**src/rtl/instr_encoder_loader.sv**
```systemverilog
// Streams instruction descriptors into instruction memory as encoded RV32I words.
// A one-entry output register holds the pending write, so a new descriptor is taken when it drains.
module instr_encoder_loader #(
  parameter int ADDR_W = 32
) (
  input  logic              clk,
  input  logic              rst,
  input  logic              start,
  input  logic [ADDR_W-1:0] base_addr,
  input  logic              in_valid,
  output logic              in_ready,
  input  logic              in_last,
  input  logic [3:0]        op,
  input  logic [4:0]        rd,
  input  logic [4:0]        rs1,
  input  logic [4:0]        rs2,
  input  logic [31:0]       imm,
  output logic              mem_we,
  input  logic              mem_ready,
  output logic [ADDR_W-1:0] mem_addr,
  output logic [31:0]       mem_wdata,
  output logic              busy,
  output logic              done,
  output logic              err,
  output logic [15:0]       count
);

  localparam logic [1:0] S_IDLE  = 2'd0;
  localparam logic [1:0] S_RUN   = 2'd1;
  localparam logic [1:0] S_DRAIN = 2'd2;

  logic [1:0]        r_state;
  logic [ADDR_W-1:0] r_ptr;
  logic [ADDR_W-1:0] r_mem_addr;
  logic [31:0]       r_mem_wdata;
  logic              r_mem_we;
  logic              r_done;
  logic              r_err;
  logic [15:0]       r_count;

  logic              w_wr_done;
  logic              w_in_ready;
  logic              w_accept;
  logic [ADDR_W-1:0] w_ptr_now;
  logic [ADDR_W-1:0] w_base_aligned;
  logic              w_i_ok;
  logic              w_b_ok;
  logic              w_j_ok;
  logic [31:0]       w_word;
  logic              w_enc_err;

  assign w_wr_done      = r_mem_we && mem_ready;
  assign w_in_ready     = (r_state == S_RUN) && (!r_mem_we || mem_ready);
  assign w_accept       = in_valid && w_in_ready;
  assign w_base_aligned = base_addr & ~(ADDR_W'(3));
  // A write retiring this cycle frees the slot at r_ptr, so the new word lands one word further.
  assign w_ptr_now      = w_wr_done ? r_ptr + ADDR_W'(4) : r_ptr;

  // Immediate fits its field when all bits above the field agree with the field's sign bit.
  assign w_i_ok = (&imm[31:11]) | ~(|imm[31:11]);
  assign w_b_ok = ((&imm[31:12]) | ~(|imm[31:12])) & ~imm[0];
  assign w_j_ok = ((&imm[31:20]) | ~(|imm[31:20])) & ~imm[0];

  always_comb begin
    w_word    = 32'h0000_0013;
    w_enc_err = 1'b0;
    case (op)
      4'd0:  w_word = {7'b0000000, rs2, rs1, 3'b000, rd, 7'b0110011};
      4'd1:  w_word = {7'b0100000, rs2, rs1, 3'b000, rd, 7'b0110011};
      4'd2:  w_word = {7'b0000000, rs2, rs1, 3'b111, rd, 7'b0110011};
      4'd3:  w_word = {7'b0000000, rs2, rs1, 3'b110, rd, 7'b0110011};
      4'd4:  w_word = {7'b0000000, rs2, rs1, 3'b010, rd, 7'b0110011};
      4'd5: begin
        w_word    = {imm[11:0], rs1, 3'b000, rd, 7'b0010011};
        w_enc_err = ~w_i_ok;
      end
      4'd6: begin
        w_word    = {imm[11:0], rs1, 3'b111, rd, 7'b0010011};
        w_enc_err = ~w_i_ok;
      end
      4'd7: begin
        w_word    = {imm[11:0], rs1, 3'b110, rd, 7'b0010011};
        w_enc_err = ~w_i_ok;
      end
      4'd8: begin
        w_word    = {imm[11:0], rs1, 3'b010, rd, 7'b0000011};
        w_enc_err = ~w_i_ok;
      end
      4'd9: begin
        w_word    = {imm[11:5], rs2, rs1, 3'b010, imm[4:0], 7'b0100011};
        w_enc_err = ~w_i_ok;
      end
      4'd10: begin
        w_word    = {imm[12], imm[10:5], rs2, rs1, 3'b000, imm[4:1], imm[11], 7'b1100011};
        w_enc_err = ~w_b_ok;
      end
      4'd11: begin
        w_word    = {imm[20], imm[10:1], imm[11], imm[19:12], rd, 7'b1101111};
        w_enc_err = ~w_j_ok;
      end
      4'd12: begin
        w_word    = {imm[11:0], rs1, 3'b000, rd, 7'b1100111};
        w_enc_err = ~w_i_ok;
      end
      4'd13: begin
        w_word    = {imm[31:12], rd, 7'b0110111};
        w_enc_err = |imm[11:0];
      end
      default: begin
        w_word    = 32'h0000_0013;
        w_enc_err = 1'b1;
      end
    endcase
  end

  always_ff @(posedge clk) begin
    if (rst) begin
      r_state     <= S_IDLE;
      r_ptr       <= '0;
      r_mem_addr  <= '0;
      r_mem_wdata <= '0;
      r_mem_we    <= 1'b0;
      r_done      <= 1'b0;
      r_err       <= 1'b0;
      r_count     <= '0;
    end else begin
      r_done <= 1'b0;
      if (w_wr_done) begin
        r_ptr   <= r_ptr + ADDR_W'(4);
        r_count <= r_count + 16'd1;
      end
      if (w_accept) begin
        r_mem_we    <= 1'b1;
        r_mem_addr  <= w_ptr_now;
        r_mem_wdata <= w_word;
        if (w_enc_err) r_err <= 1'b1;
      end else if (w_wr_done) begin
        r_mem_we <= 1'b0;
      end
      case (r_state)
        S_IDLE: begin
          if (start) begin
            r_state <= S_RUN;
            r_ptr   <= w_base_aligned;
            r_count <= '0;
            r_err   <= 1'b0;
          end
        end
        S_RUN: begin
          if (w_accept && in_last) r_state <= S_DRAIN;
        end
        S_DRAIN: begin
          if (w_wr_done) begin
            r_state <= S_IDLE;
            r_done  <= 1'b1;
          end
        end
        default: r_state <= S_IDLE;
      endcase
    end
  end

  assign in_ready  = w_in_ready;
  assign mem_we    = r_mem_we;
  assign mem_addr  = r_mem_addr;
  assign mem_wdata = r_mem_wdata;
  assign busy      = (r_state != S_IDLE);
  assign done      = r_done;
  assign err       = r_err;
  assign count     = r_count;

endmodule

```
**config.mk**
```make
export PLATFORM = asap7
export DESIGN_NAME = instr_encoder_loader
export DESIGN_NICKNAME = d
export VERILOG_FILES = /design/src/rtl/instr_encoder_loader.sv
export SDC_FILE = /design/constraint.sdc
export NUM_CORES = 1
export LEC_CHECK = 0
export BUFFER_PORTS_ARGS = -buffer_cell BUFx2_ASAP7_75t_R
export CAP_MARGIN = 20
export CORE_MARGIN = 2
export CORE_UTILIZATION = 45
export CORNER = WC
export CTS_CLUSTER_DIAMETER = 50
export CTS_CLUSTER_SIZE = 25
export DETAILED_ROUTE_END_ITERATION = 10
export PLACE_DENSITY = 0.79
export REMOVE_ABC_BUFFERS = 1
export SYNTH_ARGS = -nofsm -noshare
export SYNTH_HDL_FRONTEND = slang
export SYNTH_SLANG_ARGS = --single-unit
export TNS_END_PERCENT = 5
```
**constraint.sdc**
```tcl
# times in ps, capacitances in fF
create_clock -name clk -period 640 [get_ports clk]
set_clock_uncertainty 15 [all_clocks]
set_input_delay 96 -clock clk [delete_from_list [all_inputs] [get_ports clk]]
set_output_delay 96 -clock clk [all_outputs]
set_load 0.5 [all_outputs]
```
== Word-level counts from Yosys, hierarchy flattened ==
Index checks and enable logic that the tools add are counted.
Widths: inputs -> output; s select.
Cells by class
  $add $sub $neg: 2
  equality and inequality tests: 18
  multiplexer cells: 19
  bitwise operators: 13
  reductions and logical operators: 21
Operator list (number)
  $pmux 32 s14: 1
  $mux 32: 3
  $mux 16: 3
  $add 32x3->32 const B: 1
  $eq 4x4->1 const B: 6
  $reduce_or 12->1: 2
  $reduce_and 21->1: 1
  $reduce_or 21->1: 1
  $reduce_and 20->1: 1
  $reduce_or 20->1: 1
  $add 16x1->16 const B: 1
  $eq 4x3->1 const B: 4
  $reduce_and 12->1: 1
  $eq 4x2->1 const B: 2
  $not 1->1: 8
  $mux 1: 7
  $mux 2: 3
  $pmux 2 s3: 1
  $reduce_or 6->1: 1
  $pmux 1 s5: 1
  $reduce_or 5->1: 1
  $eq 4x1->1 const B: 1
  $logic_and 1x1->1: 4
  $logic_not 4->1: 1
  other kinds (12): 17
Word-level totals
  register bits: 117
  output and inout bits: 85
  logic and storage cells: 81

== Logic depth before layout (Yosys ltp) ==
  word-level depth: 10
  gate-level depth with buffers: 8
  mapped depth without buffers: 5

== Worst setup path before layout ==
OpenSTA, ideal clock, no wires.
  path type: register -> register
  start: register r_ptr[22]
  end: register r_ptr[30]
  setup time: 28.4 ps
  data arrival time: 443.8 ps
  required time: 596.6 ps
  setup slack: 152.8 ps
  cell stages (with the launch flop): 7
  buffers on the path: 1
  path through: DFFHQNx1 OR5x1 BUFx2 OR5x1 OR5x1 XOR2x2 OA21x2
Between the ends
  longest elaborated chain between the ends: 4
Ends and longest elaborated chain
  start: declaration: line 33  | logic [ADDR_W-1:0] r_ptr;
  start signal: assignment: line 129  | r_ptr <= r_ptr + ADDR_W'(4);
  start signal: assignment: line 144  | r_ptr <= w_base_aligned;
  $add 32x3->32 *: line 129
  $mux 32 *: line 128  | if (w_wr_done) begin
  $mux 32: line 142  | if (start) begin
  $mux 32 *: line 140  | case (r_state)
Mark *: on every way between the ends. The rest lies on a longest branch, timed or not.
A chain may end at the register's enable or synchronous reset.

== Final worst setup path ==
  start: register r_mem_we (netlist: mem_we)
  end: register r_mem_addr[24] (netlist: mem_addr[24])
Between the ends
  longest elaborated chain between the ends: 4
  elaborated cells between the ends (all ways): 6
Ends and longest elaborated chain
  start: declaration: line 36  | logic r_mem_we;
  start signal: assignment: line 122  | r_mem_we <= 1'b0;
  start signal: assignment: line 133  | r_mem_we <= 1'b1;
  start signal: assignment: line 138  | r_mem_we <= 1'b0;
  $logic_not 1->1: line 53  | assign w_in_ready = (r_state == S_RUN) && (!r_mem_we || mem_ready);
  $logic_or 1x1->1: line 53
  $logic_and 1x1->1: line 53
  $logic_and 1x1->1: line 54  | assign w_accept = in_valid && w_in_ready;
  end signal: assignment: line 134  | r_mem_addr <= w_ptr_now;
  end: declaration: line 34  | logic [ADDR_W-1:0] r_mem_addr;
Several ways; a longest one is shown, not always the timed one.

==> impl_results.md <==
- Sw power: 0.0934 mW
- Static Leak: about 1300 nW
- Largest area contributor in the netlist: DFFHQNx1
- Sw frac: 28.4%
- Via density per instance: 7.46
- Final worst slack: 104 ps
- Layout net count: slightly below 1000
- Finished Layout Cells: approximately 990
- Critical path launch point type: flop
- Grt total ovfl: 0
- First-pass GRT wire length: between 3 and 4 mm
- DR pass1 iterations: 4
- Avg Inst Size Synth: 0.120 sq um
- Crit path required time: 725 ps
- Flop pwr share: 55.3%
- Total GRT Usage: 7.87%
- Mapped Cells: 782
- Netlist cell types: 30
- Area grow syn2layout: 11.9%
- Setup WS pre-CTS: between 100 and 150 ps
- Clock sinks: 112
- Layout cell share with drive strength beyond 1: 40.0%
- Ys Warns: 1
- Peak VDD IR: 1.06 mV
- Die ar.: ~340 sq um
- Post-synthesis sequential area ratio: around a third
- Crit path time final: 536 ps
- Vias in the first global route: between 6000 and 7000
- H-tree Lvls: 3
- Post-CTS Setup Bufs: 0
- Register Area: 32.7 sq um
- Register bit total from synthesis: 112
- Asr flop ratio synth: 0%
- Count leader, synth: DFFHQNx1
- Setup CP Type: reg -> reg
- DR WL M3: 1.01 mm
- GP Congestion: around 0.56
- Slew HR: 18.9%
- Hold Crit Class: in -> reg
- Die height: ~18 microns
- Pint: 0.234 mW
- # fillers: 1082
- Drt drc: 0
- Reg2Reg Setup Slack: around 100 ps
- Data arrival, critical path: 621 ps
- Latest clock arrival within the worst-skew pair: 102 ps
- Port bufs: ~170
- Largest net degree at the start of global routing: 60
- Setup TNS: 0 ps
- Max Clk Rate: 1860 MHz
- WL per Instance: between 2 and 2.5 microns
- Power Density: 3140 mW/mm^2
- Area fraction of the dominant cell type after synthesis: 34.9%
- Area of the core: ~200 sq um
- Area of the multi-input gates: 49.3 sq um
- RSZ-0062 raised after global routing: false
- Die Wd: 18.4 microns
- CTS Buffer Depth: 2
- DRT iter0 DRCs: 228
- CP endpoint kind: flop
- Detailed-placement wirelength estimate: about 1.7 mm
- Vias post-DR: approximately 7400
- Cts repair resizes: 0
- Final Hold Fails: 0
- Combinational fraction of design power: 19.5%
- Setup Viol. Count Final: 0
- Worst-Margin Slew: 259 ps
- Clk pwr share: between 20% and 30%
- Initial core utilization: 46.4%
- Row count: 52
- Status: finished clean
- TritonCTS buffer count: 9
- CTS tree: built
- Worst-path maximum fanout: 22
- Post-placement cell count: about 1000
- WL M2: 849 microns
- Root Driver: BUFx4
- Max Cap Viol: 0
- Fin crit share: between 80% and 90%
- Slew Viols, Final: 0
- DRT antenna net count: 0
- Synth top cells by count: 112 x DFFHQNx1, 109 x INVx1, 91 x BUFx2, 54 x OA211x2, 47 x AND3x1
- Hold buffers post-CTS: 0
- Clock-pin slew on the worst setup and hold paths: 52 ps
- Synth top area cells: DFFHQNx1 35%, BUFx2 7.1%, OA211x2 6.7%, AO221x1 5.9%, INVx1 5.1%
- Routed length on M4: 324 microns
- Post-Route WL: 2.28 mm
- Post-Syn Area: 93.6 sq um
- Post-synth top flop: DFFHQNx1
- Number of diodes: 0
- Top Ports: 174
## cell families (layout without fill, tap and decap cells)
| kind of cell | count (synthesis) | in the layout | share of synthesized area, % |
|---|---|---|---|
| xor+xnor | 18 | 18 | 3.08 |
| flops | 112 | 112 | 34.9 |
| simple gates | 264 | 264 | 26.3 |
| other cells | 1 | 2 | 0.0467 |
| buf+inv | 202 | 303 | 12.4 |
| compound gates | 185 | 185 | 23.2 |
## cell usage in the layout (no fill, tap or decap), types with 3 or more instances in the layout
cell type    n
AND2x2      36
AND3x1      47
AND4x1      11
AND5x1      10
AO21x1      39
AO221x1     38
AO32x1       6
AOI211x1     3
AOI21x1      3
BUFx2      174
BUFx3        4
BUFx4        9
DFFHQNx1   112
INVx1      108
INVx5        3
NAND2x1     25
NOR2x1      34
OA211x2     54
OA21x2      27
OA31x2       3
OAI21x1     11
OR2x2       20
OR3x1       36
OR4x1       29
OR5x1       12
XNOR2x2     12
XOR2x2       6
## power groups by stage
stage | logic, mW | clock network (mW) | registers [mW]
global placement | 0.0639 | 0 | 0.189
global route | 0.0678 | 0.0895 | 0.182
floorplan | 0.0414 | 0 | 0.188
finish | 0.0642 | 0.0827 | 0.182
detailed placement | 0.0642 | 0 | 0.189
CTS | 0.0645 | 0.0835 | 0.182
## state kept, by name, summed over array words and instances, names as in the netlist
| register | flops |
|---|---|
| mem_wdata | 31 |
| mem_addr | 30 |
| r_ptr | 30 |
| count | 16 |
| r_state | 2 |
| done | 1 |
| err | 1 |
| mem_we | 1 |
## critical path, cell delays in order, from the launching register on
cell	delay [ps]
DFFHQNx1	128
NOR2x1	41
OR4x1	139
BUFx3	87
OR4x1	62
OA211x2	54
## through the flow
step / util [%] / hold WS (ps) / cell area (sq um) / power, mW
after global routing: 51.9 / 6.09 / 105 / 0.340
after floorplan: - / 66.8 / 86.8 / 0.229
final: 51.9 / 13.8 / 105 / 0.329
after CTS: 51.9 / 11.1 / 105 / 0.330
after detailed placement: 51.1 / 71.6 / 103 / 0.253
after global placement: 51.1 / 70.7 / 103 / 0.253
## metal layers
| metal | vias up | part of all wire, % | global-route usage [%] |
|---|---|---|---|
| M1 | 2905 | - | - |
| M2 | 3850 | 37 | 16.9 |
| M3 | 521 | 44 | 14.5 |
| M4 | 95 | 14 | 4.66 |
| M5 | 2 | 4.4 | 2.59 |
| M6 | 0 | 0 | 0 |
| M7 | - | 0 | 0 |
## layout make-up
| type | instances | area share (%) |
|---|---|---|
| Tie cell | 2 | 0.0835 |
| Clock inverter | 5 | 0.668 |
| Sequential cell | 112 | 31.2 |
| Clock buffer | 11 | 1.02 |
| Tap cell | 104 | 2.90 |
| Inverter | 109 | 4.58 |
| Multi-Input combinational cell | 467 | 47.0 |
| Timing Repair Buffer | 178 | 12.6 |
## worst paths after layout
| path | from | end | cells after the start |
|---|---|---|---|
| hold / removal | base_addr[26] | r_ptr[26] | 3 |
| setup / recovery | mem_we | mem_addr[24] | 5 |
| setup reg to reg | mem_we | mem_addr[24] | 5 |
| hold reg to reg | mem_wdata[4] | mem_wdata[4] | 1 |
No activity file was read; power rests on OpenSTA's default activity.
